**config.mk**
```make
export PLATFORM = asap7
export DESIGN_NAME = render_seq_ctrl_flat
export DESIGN_NICKNAME = d
export VERILOG_FILES = /design/src/rtl/render_seq_pkg.sv /design/src/rtl/render_seq_ctrl_if.sv /design/src/rtl/sat_counter.sv /design/src/rtl/render_seq_ctrl.sv /design/src/flat_wrapper.sv
export SDC_FILE = /design/constraint.sdc
export NUM_CORES = 1
export LEC_CHECK = 0
export BUFFER_PORTS_ARGS = -buffer_cell BUFx2_ASAP7_75t_R
export CORE_ASPECT_RATIO = 1.2
export CORE_MARGIN = 2
export CORE_UTILIZATION = 58
export CORNER = TC
export CTS_CLUSTER_DIAMETER = 30
export DETAILED_ROUTE_END_ITERATION = 10
export PLACE_DENSITY = 0.95
export SYNTH_ARGS = -nofsm -noshare
export SYNTH_HDL_FRONTEND = slang
export SYNTH_SLANG_ARGS = --single-unit
```
**constraint.sdc**
```tcl
# times in ps, capacitances in fF
create_clock -name clk_sys -period 390 [get_ports clk_sys]
set_input_delay 19.5 -clock clk_sys [delete_from_list [all_inputs] [get_ports clk_sys]]
set_output_delay 19.5 -clock clk_sys [all_outputs]
set_load 1 [all_outputs]
```
**src/rtl/render_seq_pkg.sv**
```systemverilog
// render_seq_pkg: shared state encoding, default widths and watchdog width helper for render_seq_ctrl
package render_seq_pkg;
  typedef enum logic [1:0] {IDLE, CLEAR, DRAW} state_t;
  localparam int FRAME_CNT_W_DEF = 16;
  localparam int DROP_CNT_W_DEF = 8;
  localparam int TIMEOUT_CYCLES_DEF = 1_000_000;
  function automatic int wdt_w(input int n);
    return (n < 1) ? 1 : $clog2(n + 1);
  endfunction
endpackage

```
**src/rtl/render_seq_ctrl_if.sv**
```systemverilog
// render_seq_ctrl_if: pass/swap handshake pulses between the render sequencer and its engines
interface render_seq_ctrl_if;
  logic vblank_start;
  logic start_render;
  logic clear_done;
  logic draw_done;
  logic clear_start;
  logic draw_start;
  logic swap_req;
  modport master (
    input  vblank_start, start_render, clear_done, draw_done,
    output clear_start, draw_start, swap_req
  );
  modport slave (
    output vblank_start, start_render, clear_done, draw_done,
    input  clear_start, draw_start, swap_req
  );
endinterface

```
**src/rtl/sat_counter.sv**
```systemverilog
// sat_counter: W-bit up counter with clear, either wrapping or saturating at all-ones
module sat_counter #(
  parameter int W = 8,
  parameter bit SAT = 1'b0
) (
  input  logic         clk,
  input  logic         rst,
  input  logic         clr,
  input  logic         inc,
  output logic [W-1:0] cnt
);
  // count up; hold at all-ones when saturating
  always_ff @(posedge clk)
    cnt <= (rst || clr) ? '0 : (inc && !(SAT && &cnt)) ? cnt + 1'b1 : cnt;
endmodule

```
**src/rtl/render_seq_ctrl.sv**
```systemverilog
// render_seq_ctrl: per-frame clear/draw sequencer with VBLANK swap requests; RENDER_SEQ_WDT_EN adds a per-pass watchdog
module render_seq_ctrl
  import render_seq_pkg::*;
#(
  parameter int FRAME_CNT_W = FRAME_CNT_W_DEF,
  parameter int DROP_CNT_W = DROP_CNT_W_DEF
`ifdef RENDER_SEQ_WDT_EN
  ,
  parameter int TIMEOUT_CYCLES = TIMEOUT_CYCLES_DEF
`endif
) (
  input  logic                   clk_sys,
  input  logic                   srst,
  input  logic                   enable,
  render_seq_ctrl_if.master      bus,
  output logic                   render_idle,
  output logic [FRAME_CNT_W-1:0] frame_cnt,
  output logic [DROP_CNT_W-1:0]  drop_cnt,
  output logic                   overrun,
  output logic                   err_timeout
);
  state_t state, state_d;
  logic frame_ready, booted, go, done, swap, drop, wdt_hit;
  // next state plus swap/drop decisions; a pass start outranks a swap in the same cycle
  always_comb begin
    go = (state == IDLE) && enable && (bus.start_render || !booted);
    done = (state == DRAW) && bus.draw_done;
    state_d = (state == IDLE) ? (go ? CLEAR : IDLE)
            : (state == CLEAR) ? (bus.clear_done ? DRAW : wdt_hit ? IDLE : CLEAR)
            : ((bus.draw_done || wdt_hit) ? IDLE : DRAW);
    swap = bus.vblank_start && (state == IDLE) && frame_ready && !go;
    drop = bus.vblank_start && enable && !swap;
  end
  // state register and registered pulse outputs
  always_ff @(posedge clk_sys) begin
    if (srst) begin
      state <= IDLE;
      frame_ready <= 1'b0;
      booted <= 1'b0;
      bus.clear_start <= 1'b0;
      bus.draw_start <= 1'b0;
      bus.swap_req <= 1'b0;
      overrun <= 1'b0;
      render_idle <= 1'b1;
    end else begin
      state <= state_d;
      frame_ready <= done ? 1'b1 : swap ? 1'b0 : frame_ready;
      booted <= booted || go;
      bus.clear_start <= go;
      bus.draw_start <= (state == CLEAR) && bus.clear_done;
      bus.swap_req <= swap;
      overrun <= drop;
      render_idle <= (state_d == IDLE);
    end
  end
  sat_counter #(.W(FRAME_CNT_W), .SAT(1'b0)) u_frame_cnt (
    .clk(clk_sys), .rst(srst), .clr(1'b0), .inc(done), .cnt(frame_cnt)
  );
  sat_counter #(.W(DROP_CNT_W), .SAT(1'b1)) u_drop_cnt (
    .clk(clk_sys), .rst(srst), .clr(1'b0), .inc(drop), .cnt(drop_cnt)
  );
`ifdef RENDER_SEQ_WDT_EN
  localparam int WDT_W = wdt_w(TIMEOUT_CYCLES);
  logic [WDT_W-1:0] wdt;
  assign wdt_hit = (state != IDLE) && (wdt == WDT_W'(TIMEOUT_CYCLES - 1));
  // cycles spent in the current state, restarted on every state entry
  always_ff @(posedge clk_sys)
    wdt <= (srst || state_d != state) ? '0 : (state != IDLE) ? wdt + 1'b1 : wdt;
  // sticky timeout flag; a done pulse on the last cycle still completes the pass
  always_ff @(posedge clk_sys)
    err_timeout <= srst ? 1'b0 : err_timeout || (wdt_hit && state_d == IDLE && !done);
`else
  assign wdt_hit = 1'b0;
  assign err_timeout = 1'b0;
`endif
endmodule
```
**src/flat_wrapper.sv**
```systemverilog
// flat-port wrapper written by rule: the top's interface ports become plain ports
module render_seq_ctrl_flat import render_seq_pkg::*;
#(
  parameter int FRAME_CNT_W = FRAME_CNT_W_DEF,
  parameter int DROP_CNT_W = DROP_CNT_W_DEF

)
  (clk_sys, srst, enable, render_idle, frame_cnt, drop_cnt, overrun, err_timeout, bus_vblank_start, bus_start_render, bus_clear_done, bus_draw_done, bus_clear_start, bus_draw_start, bus_swap_req);
  render_seq_ctrl_if bus_i ();
  input  logic clk_sys;
  input  logic srst;
  input  logic enable;
  output logic render_idle;
  output logic [FRAME_CNT_W-1:0] frame_cnt;
  output logic [DROP_CNT_W-1:0] drop_cnt;
  output logic overrun;
  output logic err_timeout;
  input wire logic [$bits(bus_i.vblank_start)-1:0] bus_vblank_start;
  input wire logic [$bits(bus_i.start_render)-1:0] bus_start_render;
  input wire logic [$bits(bus_i.clear_done)-1:0] bus_clear_done;
  input wire logic [$bits(bus_i.draw_done)-1:0] bus_draw_done;
  output wire logic [$bits(bus_i.clear_start)-1:0] bus_clear_start;
  output wire logic [$bits(bus_i.draw_start)-1:0] bus_draw_start;
  output wire logic [$bits(bus_i.swap_req)-1:0] bus_swap_req;
  assign bus_i.vblank_start = bus_vblank_start;
  assign bus_i.start_render = bus_start_render;
  assign bus_i.clear_done = bus_clear_done;
  assign bus_i.draw_done = bus_draw_done;
  assign bus_clear_start = bus_i.clear_start;
  assign bus_draw_start = bus_i.draw_start;
  assign bus_swap_req = bus_i.swap_req;
  render_seq_ctrl #(.FRAME_CNT_W(FRAME_CNT_W), .DROP_CNT_W(DROP_CNT_W)) u_core (.clk_sys(clk_sys), .srst(srst), .enable(enable), .bus(bus_i), .render_idle(render_idle), .frame_cnt(frame_cnt), .drop_cnt(drop_cnt), .overrun(overrun), .err_timeout(err_timeout));
endmodule
```
==> flow_metrics.tcl, run 1 <==
set metrics [dict create \
    coreArea_um2 35.7 \
    dr.first_iter.drc_count 11 \
    numCtsBuffers 5 \
    ir_drop_mv 3.96 \
    hold_path_class "in2reg" \
    drv_slew 0 \
    maxCapViolations 0 \
    cts_buffer_depth 2 \
    cpPeakStageDelay_ps 68 \
    drtAntennaViolNets 0 \
    synth_top_cell_by_area "DFFHQNx1" \
    fin_worst_skew_ps 4.31 \
    synth_top_area_share_pct 44.7 \
    rows 24 \
    timing.setup.tns_ps 0 \
    worstPathMaxFanout 11 \
    pwr_density_cell_nw_per_um2 7100 \
    endpoint_kind "flop" \
    fin_crit_sh_pct 72.9 \
    drt-vias-per-instance 5.60 \
    ys_seq_area_share_pct 44.7 \
    syn_area_per_cell_um2 0.126 \
    worst_slew_pin_slew_ps 72.8 \
    crit_path_frequent_cell "OR3x1" \
    status "finished, final reports clean" \
    synthTopCellsByArea "DFFHQNx1 45%, INVx1 7.1%, XNOR2x2 6.7%" \
    p_leak_nw 25.1 \
    syn_inst 171 \
    grt.total_usage_pct 4.67 \
    rsz0062_at_grt "no" \
    wl_um 377 \
    grt_pass1_wl_um 616 \
    cts_root_buffer "BUFx2" \
    n_fill_cell 174 \
    area_growth_pct 22.6 \
    firstDrtPassIters 4 \
    hpwlAfterDp_um 299 \
    cp_cell_sequence "OR3x1 > OR3x1 > OR5x1 > OAI21x1 > AND3x2" \
    vias 1473 \
    period_minus_slack_ps 284 \
    start_util_pct 60.3 \
    diodes 0 \
    synth_seq_cells 33 \
    cts_resized 0 \
    synth_warnings 1 \
    cts_tree "built" \
    clk_pin_slew_ps 31 \
    utilization_pct 73.9 \
    crit_path_top_delay_cell "OR5x1" \
    synth-async-reset-ratio_pct 0 \
    nets 221 \
    synth_nets 178 \
    timing.slew.headroom_pct 77.3 \
    grt_max_degree 26 \
    clk_latency_ps 51 \
    grt_pass1_vias 1403 \
    synth_area_um2 21.5 \
    layout-drive-gt1-share_pct 38.6 \
    cp-start-kind "flop" \
    maxClockFrequency_ghz 3.52 \
    clock_sinks 33 \
    synth-main-ff-cell "DFFHQNx1" \
    ys_types 24 \
    die_w_um 9.56 \
    die_y_um 10.7 \
    wire_per_inst_um 1.43 \
    place.gp.congestion 0.517 \
    worstSetupPathType "reg2reg" \
    die_area_um2 102 \
    critPathBufInv 0 \
    postCtsSetupBuffers 0 \
    portBuffers 35 \
    htreeDepth 2 \
    io_pins 37 \
    grt-ovfl-total 0 \
    holdBufCountCts 4 \
    arrival_ps 323 \
    required_ps 429 \
    final_hold_viol_count 0 \
    cp_top_family "simple AND/OR/NAND/NOR gates" \
    setup-violations-final 0 \
    drc_errors 0 \
]
registers in the layout, summed over array words and instances, names as in the netlist:
name and count:
u_core.u_frame_cnt.cnt 16, u_core.render_idle 1, u_core.frame_ready 1, u_core.overrun 1, u_core.bus.swap_req 1, u_core.booted 1
u_core.state 2, u_core.bus.clear_start 1, u_core.u_drop_cnt.cnt 8, u_core.bus.draw_start 1
metal layers:
metal / wire length [um] / part of all wire, % / track usage [%]
M2: 149 / 40 / 9.35
M3: 174 / 46 / 8.88
M4: 40 / 11 / 3.15
M5: 14 / 3.7 / 1.46
M6: 0 / 0 / 0
M7: 0 / 0 / 0
cell type report:
cell class | instances | area [um^2] | area share (%)
inverters | 35 | 1.53 | 5.80
repair buffers | 41 | 3.00 | 11.4
tie cells | 1 | 0.0437 | 0.166
multi-input cells | 97 | 9.94 | 37.7
clock buffers | 8 | 0.846 | 3.20
well taps | 48 | 1.40 | 5.30
flip-flops and latches | 33 | 9.62 | 36.5
cells in the mapped netlist, types with 2 or more instances:
cell type	count
AND2x2	13
AND3x1	14
AND4x1	3
AND5x1	2
AO21x1	3
BUFx2	4
DFFHQNx1	33
INVx1	35
NAND2x1	8
NOR2x1	5
NOR3x1	2
OA21x2	5
OAI21x1	6
OR2x2	5
OR3x1	12
OR4x1	2
OR5x1	4
XNOR2x2	9
layout by cell type, fill, tap and decap left out:
| cell type | count |
|---|---|
| OR4x1 | 2 |
| XNOR2x1 | 1 |
| AND3x2 | 1 |
| AND4x1 | 3 |
| BUFx2 | 46 |
| INVx1 | 35 |
| XNOR2x2 | 9 |
| OAI21x1 | 6 |
| BUFx3 | 1 |
| OA21x2 | 5 |
| OR3x1 | 12 |
| AND5x1 | 2 |
| DFFHQNx1 | 33 |
| OA211x2 | 1 |
| OR5x1 | 4 |
| AND2x2 | 13 |
| NAND2x1 | 8 |
| AO21x1 | 3 |
| NOR3x1 | 2 |
| OR2x2 | 5 |
| AOI21x1 | 1 |
| AND3x1 | 14 |
| BUFx10 | 2 |
| NOR2x1 | 5 |
| TIELOx1 | 1 |
worst register-to-register path, stage by stage (launching register included):
cell      delay [ps]
DFFHQNx1          67
OR3x1             34
OR3x1             55
OR5x1             69
OAI21x1           18
AND3x2            29
report_power, final:
part,internal [mW],switching [mW]
sequential,0.103,0.00197
clock,0.0369,0.0326
combinational,0.00641,0.00680
kinds of logic (layout without fill, tap and decap cells):
logic type | Yosys count | in the layout | synth area share (%)
compound gates | 16 | 16 | 7.93
xor+xnor | 10 | 10 | 7.52
buf+inv | 40 | 84 | 8.88
flops | 33 | 33 | 44.7
other cells | 1 | 1 | 0.203
simple gates | 71 | 71 | 30.8
metrics by stage:
stage | power, mW | worst slack [ps] | instances | cell area [um^2] | hold slack [ps]
global route | 0.192 | 97.4 | 263 | 26.4 | 7.97
CTS | 0.188 | 105 | 262 | 26.3 | 0.352
global placement | 0.121 | 111 | 250 | 25.2 | 44.0
floorplan | 0.118 | 129 | 171 | 21.5 | 16.4
finish | 0.187 | 106 | 263 | 26.4 | 10.2
detailed placement | 0.121 | 108 | 250 | 25.2 | 44.0
path summary, 6_finish.rpt:
kind	startpoint	to	slack, ps	cells after the start
max	u_core.u_frame_cnt.cnt[0]	u_core.u_frame_cnt.cnt[15]	106	5
min	srst	u_core.u_drop_cnt.cnt[6]	10	4
max reg2reg	u_core.u_frame_cnt.cnt[0]	u_core.u_frame_cnt.cnt[15]	106	5
min reg2reg	u_core.u_drop_cnt.cnt[7]	u_core.u_drop_cnt.cnt[6]	56	1
(Power assumes the default switching activity.)
==> run 2: changes to the inputs <==
--- a/config.mk
+++ b/config.mk
@@ -5,14 +5,15 @@
 export SDC_FILE = /design/constraint.sdc
 export NUM_CORES = 1
 export LEC_CHECK = 0
+export ABC_AREA = 1
 export BUFFER_PORTS_ARGS = -buffer_cell BUFx2_ASAP7_75t_R
 export CORE_ASPECT_RATIO = 1.2
 export CORE_MARGIN = 2
-export CORE_UTILIZATION = 58
+export CORE_UTILIZATION = 50
 export CORNER = TC
 export CTS_CLUSTER_DIAMETER = 30
 export DETAILED_ROUTE_END_ITERATION = 10
-export PLACE_DENSITY = 0.95
+export PLACE_DENSITY = 0.89
 export SYNTH_ARGS = -nofsm -noshare
 export SYNTH_HDL_FRONTEND = slang
 export SYNTH_SLANG_ARGS = --single-unit
==> constraint.sdc (replaced) <==
# times in ps, capacitances in fF
create_clock -name clk_sys -period 228 [get_ports clk_sys]
set_input_delay 11.4 -clock clk_sys [delete_from_list [all_inputs] [get_ports clk_sys]]
set_output_delay 11.4 -clock clk_sys [all_outputs]
set_load 1 [all_outputs]
==> run 2 against run 1 <==
  * Sequential power is 70% higher
  * Combinational power grew to 2.6 times the previous value
  * Sequential share of layout area is 6.3 points lower
  * Clock skew is 0.53 ps higher
  * Maximum frequency is 31% higher
  * Critical path type unchanged
  * Critical endpoint is now u_core.u_drop_cnt.cnt[6]
  * Largest cell class unchanged
==> flow_metrics.tcl, run 2 <==
set metrics [dict create \
    status "finished, final reports clean" \
    clk_latency_ps 50 \
    diodes 0 \
    fin_crit_sh_pct 95.4 \
    ys_seq_area_share_pct 38.9 \
    arrival_ps 254 \
    ys_types 23 \
    p_leak_nw 30.0 \
    synthTopCellsByArea "DFFHQNx1 39%, NOR2x1 8.8%, INVx1 6.2%" \
    cp_cell_sequence "BUFx3 > AND2x4 > NAND2x2 > OAI21x1 > NOR2x2 > BUFx6f > OAI21x1 > AOI21x1" \
    die_area_um2 122 \
    maxClockFrequency_ghz 4.60 \
    required_ps 265 \
    crit_path_frequent_cell "OAI21x1" \
    pre_cts_slack_ps 1.01 \
    portBuffers 35 \
    vias 1709 \
    clock_sinks 33 \
    numCtsBuffers 5 \
    hpwlAfterDp_um 366 \
    htreeDepth 2 \
    synth_seq_cells 33 \
    final_common_cell "BUFx2" \
    place.gp.congestion 0.521 \
    whs_ps 6.32 \
    cts_root_buffer "BUFx2" \
    wire_per_inst_um 1.43 \
    synth_nets 203 \
    synth_top_area_share_pct 38.9 \
    reg_top3 "u_core.u_frame_cnt.cnt x16, u_core.u_drop_cnt.cnt x8, u_core.state x2" \
    cp_top_family "flip-flops" \
    synthTopCellsByCount "35 x INVx1, 33 x DFFHQNx1, 25 x NOR2x1, 16 x NAND2x1" \
    critPathBufInv 2 \
    syn_inst 196 \
    grt_pass1_wl_um 757 \
    wl_um 454 \
    hold_path_class "in2reg" \
    nets 271 \
    worst_slew_pin_slew_ps 83.2 \
    rows 27 \
    fin_worst_skew_ps 4.84 \
    cp-startpoint "u_core.state[0]" \
    area_growth_pct 29.1 \
    final_cell_mix "45 x BUFx2, 35 x INVx1, 33 x DFFHQNx1" \
    crit_path_top_delay_cell "DFFHQNx1" \
    coreArea_um2 46.1 \
    cpPeakStageDelay_ps 60 \
    synth_warnings 1 \
    grt_pass1_vias 1720 \
    drv_slew 0 \
    synth_most_common_cell "INVx1" \
    synth_area_um2 24.7 \
    layout-drive-gt1-share_pct 37.6 \
    ir_drop_mv 2.24 \
    maxCapViolations 0 \
    grt-ovfl-total 0 \
    clk_pin_slew_ps 30 \
    setup-violations-final 0 \
    period_minus_slack_ps 217 \
    synth-async-reset-ratio_pct 0 \
    syn_area_per_cell_um2 0.126 \
    io_pins 37 \
    worstSetupPathType "reg2reg" \
    rsz0062_at_grt "no" \
    worstPathMaxFanout 5 \
    final.setup.worst_slack_ps 10.5 \
    final_hold_viol_count 0 \
    grt.total_usage_pct 4.74 \
    start_util_pct 53.7 \
    cp-start-kind "flop" \
    cts_tree "built" \
    reg2reg_from "u_core.state[0]" \
    die_w_um 10.4 \
    die_y_um 11.7 \
    firstDrtPassIters 2 \
    drt-vias-per-instance 5.39 \
    drc_errors 0 \
    endpoint_kind "flop" \
    grt_max_degree 17 \
    synth_top_cell_by_area "DFFHQNx1" \
    largest_reg_flops 16 \
    cts_buffer_depth 2 \
    largest-register "u_core.u_frame_cnt.cnt" \
    dr.first_iter.drc_count 32 \
    synth-main-ff-cell "DFFHQNx1" \
    drtAntennaViolNets 0 \
    timing.slew.headroom_pct 74.0 \
    min_from "bus_start_render" \
    pwr_density_cell_nw_per_um2 9650 \
]
[run 2: final timing paths]
kind | slack, ps | cells past startpoint | endpoint
max | 11 | 8 | u_core.u_drop_cnt.cnt[6]
min | 6 | 3 | u_core.bus.clear_start
max reg2reg | 11 | 8 | u_core.u_drop_cnt.cnt[6]
min reg2reg | 59 | 1 | u_core.u_drop_cnt.cnt[7]
[run 2: power breakdown]
group / switching [mW] / internal [mW]
Combinational: 0.0189 / 0.0160
Sequential: 0.00233 / 0.176
Clock: 0.0540 / 0.0408
Total: 0.0752 / 0.233
[run 2: logic make-up (layout without fill, tap and decap cells)]
logic type / count (synthesis) / after routing / synth area share [%]
xor+xnor: 4 / 4 / 2.60
other cells: 1 / 1 / 0.177
flops: 33 / 33 / 38.9
compound gates: 41 / 41 / 18.8
simple gates: 76 / 76 / 31.7
buf+inv: 41 / 108 / 7.85
[run 2: cell type report]
class	count	area (um^2)
sequential	33	9.62
timing repair buffer	65	5.22
inverter	37	1.65
clock buffer	6	0.569
tap	54	1.57
multi-input combinational	121	13.2
tie	1	0.0437
fill	264	14.2
[run 2: through the flow]
stage	setup TNS, ps	area, um^2	cells	util, %	power [mW]
after CTS	0	31.6	315	68.6	0.309
after global routing	0	31.9	317	69.3	0.316
after global placement	0	30.6	303	66.4	0.217
after detailed placement	0	30.6	303	66.4	0.218
after floorplan	-97.8	24.7	196	-	0.207
final	0	31.9	317	69.3	0.308
[run 2: layer usage]
layer / track usage [%] / wire length, um / vias to the layer above
M7: 0 / 0 / -
M6: 0 / 0 / 0
M5: 1.59 / 16 / 0
M4: 2.45 / 31 / 21
M3: 9.37 / 219 / 63
M2: 9.70 / 186 / 880
M1: - / - / 745
[run 2: worst min-delay path, cell delays in order]
cell    delay (ps)
BUFx2           15
OA21x2          26
AND3x1          19
[run 2: repair_timing]
| action | 4_1_cts | 5_1_grt |
|---|---|---|
| hold buffers | 5 | 0 |
| setup buffers | 1 | 2 |
| endpoints found under the setup margin | 1 | 10 |
| resized for setup | 0 | 2 |
| endpoints found under the hold margin | 6 | 0 |
| pin swaps | 1 | 2 |
==> run 3: changes to the inputs <==
--- a/config.mk
+++ b/config.mk
@@ -8,12 +8,13 @@
 export ABC_AREA = 1
 export BUFFER_PORTS_ARGS = -buffer_cell BUFx2_ASAP7_75t_R
 export CORE_ASPECT_RATIO = 1.2
-export CORE_MARGIN = 2
+export CORE_MARGIN = 2.5
 export CORE_UTILIZATION = 50
 export CORNER = TC
 export CTS_CLUSTER_DIAMETER = 30
 export DETAILED_ROUTE_END_ITERATION = 10
-export PLACE_DENSITY = 0.89
+export MAX_ROUTING_LAYER = M5
+export PLACE_DENSITY = 0.77
 export SYNTH_ARGS = -nofsm -noshare
 export SYNTH_HDL_FRONTEND = slang
 export SYNTH_SLANG_ARGS = --single-unit
==> run 3 against run 2 <==
  * Clock power rose by 21%
  * Design area rose by 0.87%
  * Flip-flop and latch count did not move
  * Via count rose by 0.47%
  * Combinational power barely moved
  * Non-clock buffer count did not move
  * Critical path depth did not move
  * Routed wire length rose by 3.1%
  * Hold slack got worse by 1.6 ps
  * Global-route usage rose by 0.62 points
  * Clock-buffer cell count rose by 2
  * Utilization barely moved
==> flow_metrics.tcl, run 3 (synthesis results as in run 2) <==
set metrics [dict create \
    crit_path_frequent_cell "NOR2x2" \
    ir_drop_mv 2.49 \
    drc_errors 0 \
    die_y_um 12.7 \
    portBuffers 35 \
    final_common_cell "BUFx2" \
    layout-drive-gt1-share_pct 38.5 \
    dp_cells 304 \
    diodes 0 \
    use_m3_pct 8.43 \
    timing.setup.tns_ps 0 \
    firstDrtPassIters 3 \
    grt.busiest_layer "M3" \
    rsz0062_at_grt "no" \
    cp_top_family "simple AND/OR/NAND/NOR gates" \
    reg2reg_to "u_core.u_drop_cnt.cnt[1]" \
    p_leak_nw 30.1 \
    place.gp.congestion 0.552 \
    fin_worst_skew_ps 4.20 \
    final_hold_viol_count 0 \
    grt_pass1_vias 1739 \
    hold_path_class "in2reg" \
    drt-vias-per-instance 5.38 \
    arrival_ps 259 \
    clk_pin_slew_ps 32 \
    grt_pass1_wl_um 794 \
    timing.reg2reg.setup_slack_ps 8 \
    clk_latency_ps 52 \
    largest_reg_flops 16 \
    cts_tree "built" \
    io_pins 37 \
    m2_usage_pct 7.65 \
    power_mw 0.328 \
    cpPeakStageDelay_ps 61 \
    coreArea_um2 46.5 \
    reg2reg_depth 8 \
    start_util_pct 53.2 \
    worstSetupEndpoint "u_core.u_drop_cnt.cnt[1]" \
    wl_um 468 \
    cp_num_cells 8 \
    reg_top3 "u_core.u_frame_cnt.cnt x16, u_core.u_drop_cnt.cnt x8, u_core.state x2" \
    maxClockFrequency_ghz 4.55 \
    use_m4_pct 2.64 \
    final_cell_mix "46 x BUFx2, 35 x INVx1, 33 x DFFHQNx1" \
    cts_buffer_depth 2 \
    worst_slew_pin_slew_ps 72.0 \
    cts_root_buffer "BUFx2" \
    required_ps 268 \
    grt.total_usage_pct 5.36 \
    maxCapViolations 0 \
    crit_path_top_delay_cell "DFFHQNx1" \
    reg2reg_from "u_core.state[0]" \
    die_area_um2 145 \
    dr.first_iter.drc_count 31 \
    worstPathMaxFanout 4 \
    drv_slew 0 \
    endpoint_kind "flop" \
    vias 1717 \
    critPathBufInv 2 \
    timing.slew.headroom_pct 77.5 \
    status "finished, final reports clean" \
    area_growth_pct 30.2 \
    clock_sinks 33 \
    cp-startpoint "u_core.state[0]" \
    hpwlAfterDp_um 381 \
    drtAntennaViolNets 0 \
    fin_crit_sh_pct 96.4 \
    largest-register "u_core.u_frame_cnt.cnt" \
    period_minus_slack_ps 220 \
    grt_max_degree 17 \
    layoutNonFillerInstCount 319 \
    wire_per_inst_um 1.47 \
    cp-start-kind "flop" \
    pwr_density_cell_nw_per_um2 10200 \
    grt-ovfl-total 0 \
    worstSetupPathType "reg2reg" \
    numCtsBuffers 5 \
    die_w_um 11.4 \
    cp_cell_sequence "BUFx3 > AND2x4 > NAND2x2 > OAI21x1 > NOR2x2 > BUFx6f > AOI21x1 > NOR2x2" \
    setup-violations-final 0 \
    nets 271 \
    rows 27 \
    htreeDepth 2 \
]
[run 3: cell types whose count changed in the layout (fill, tap and decap cells not counted), sizes merged]
cell / change
BUF: +2
[run 3: worst min-delay path, cell delays in order]
cell and delay, ps:
BUFx2 15, BUFx3 33, AOI21x1 13
[run 3: cell type report]
class	instances	area (um^2)
sequential	33	9.62
tie	1	0.0437
clock buffer	8	0.802
inverter	37	1.65
multi-input combinational	121	13.3
fill	249	14.3
tap	54	1.57
timing repair buffer	65	5.21
[run 3: through the flow]
step	setup slack, ps	instance area, um^2	hold slack, ps	util (%)
2_1_floorplan	-27.7	24.7	16.2	-
3_3_place_gp	5.88	30.7	36.6	66.0
3_5_place_dp	1.28	30.7	37.4	66.0
4_1_cts	3.54	32.0	3.67	69.0
5_1_grt	1.59	32.2	4.08	69.3
6_report	8.20	32.2	4.72	69.3
[run 3: layer usage]
layer	up-vias	wire length (um)
M7	-	0
M6	0	0
M5	0	17
M4	23	44
M3	63	230
M2	884	176
M1	747	-
[run 3: worst min-delay path by stage]
stage | depth (start not counted) | to | start | slack [ps]
6_report | 3 | u_core.u_drop_cnt.cnt[7] | srst | 5
5_1_grt | 4 | u_core.state[0] | bus_clear_done | 4
4_1_cts | 3 | u_core.u_drop_cnt.cnt[7] | srst | 4
3_5_place_dp | 2 | u_core.bus.draw_start | bus_clear_done | 37
3_3_place_gp | 2 | u_core.bus.draw_start | bus_clear_done | 37
2_1_floorplan | 1 | u_core.bus.draw_start | bus_clear_done | 16
[run 3: timing repair]
action / 4_1_cts / 5_1_grt
gates resized for setup: 2 / 1
hold buffers: 6 / 0
setup endpoints to repair: 2 / 4
setup buffers: 0 / 1
pin swaps: 1 / 2
endpoints found under the hold margin: 5 / 0
gates cloned: 0 / 0
[run 3: where the power goes]
part           leakage (nW)  switching [mW]  internal, mW
logic                  21.9          0.0191        0.0158
clock network         0.921          0.0586        0.0564
registers              7.26         0.00233         0.176
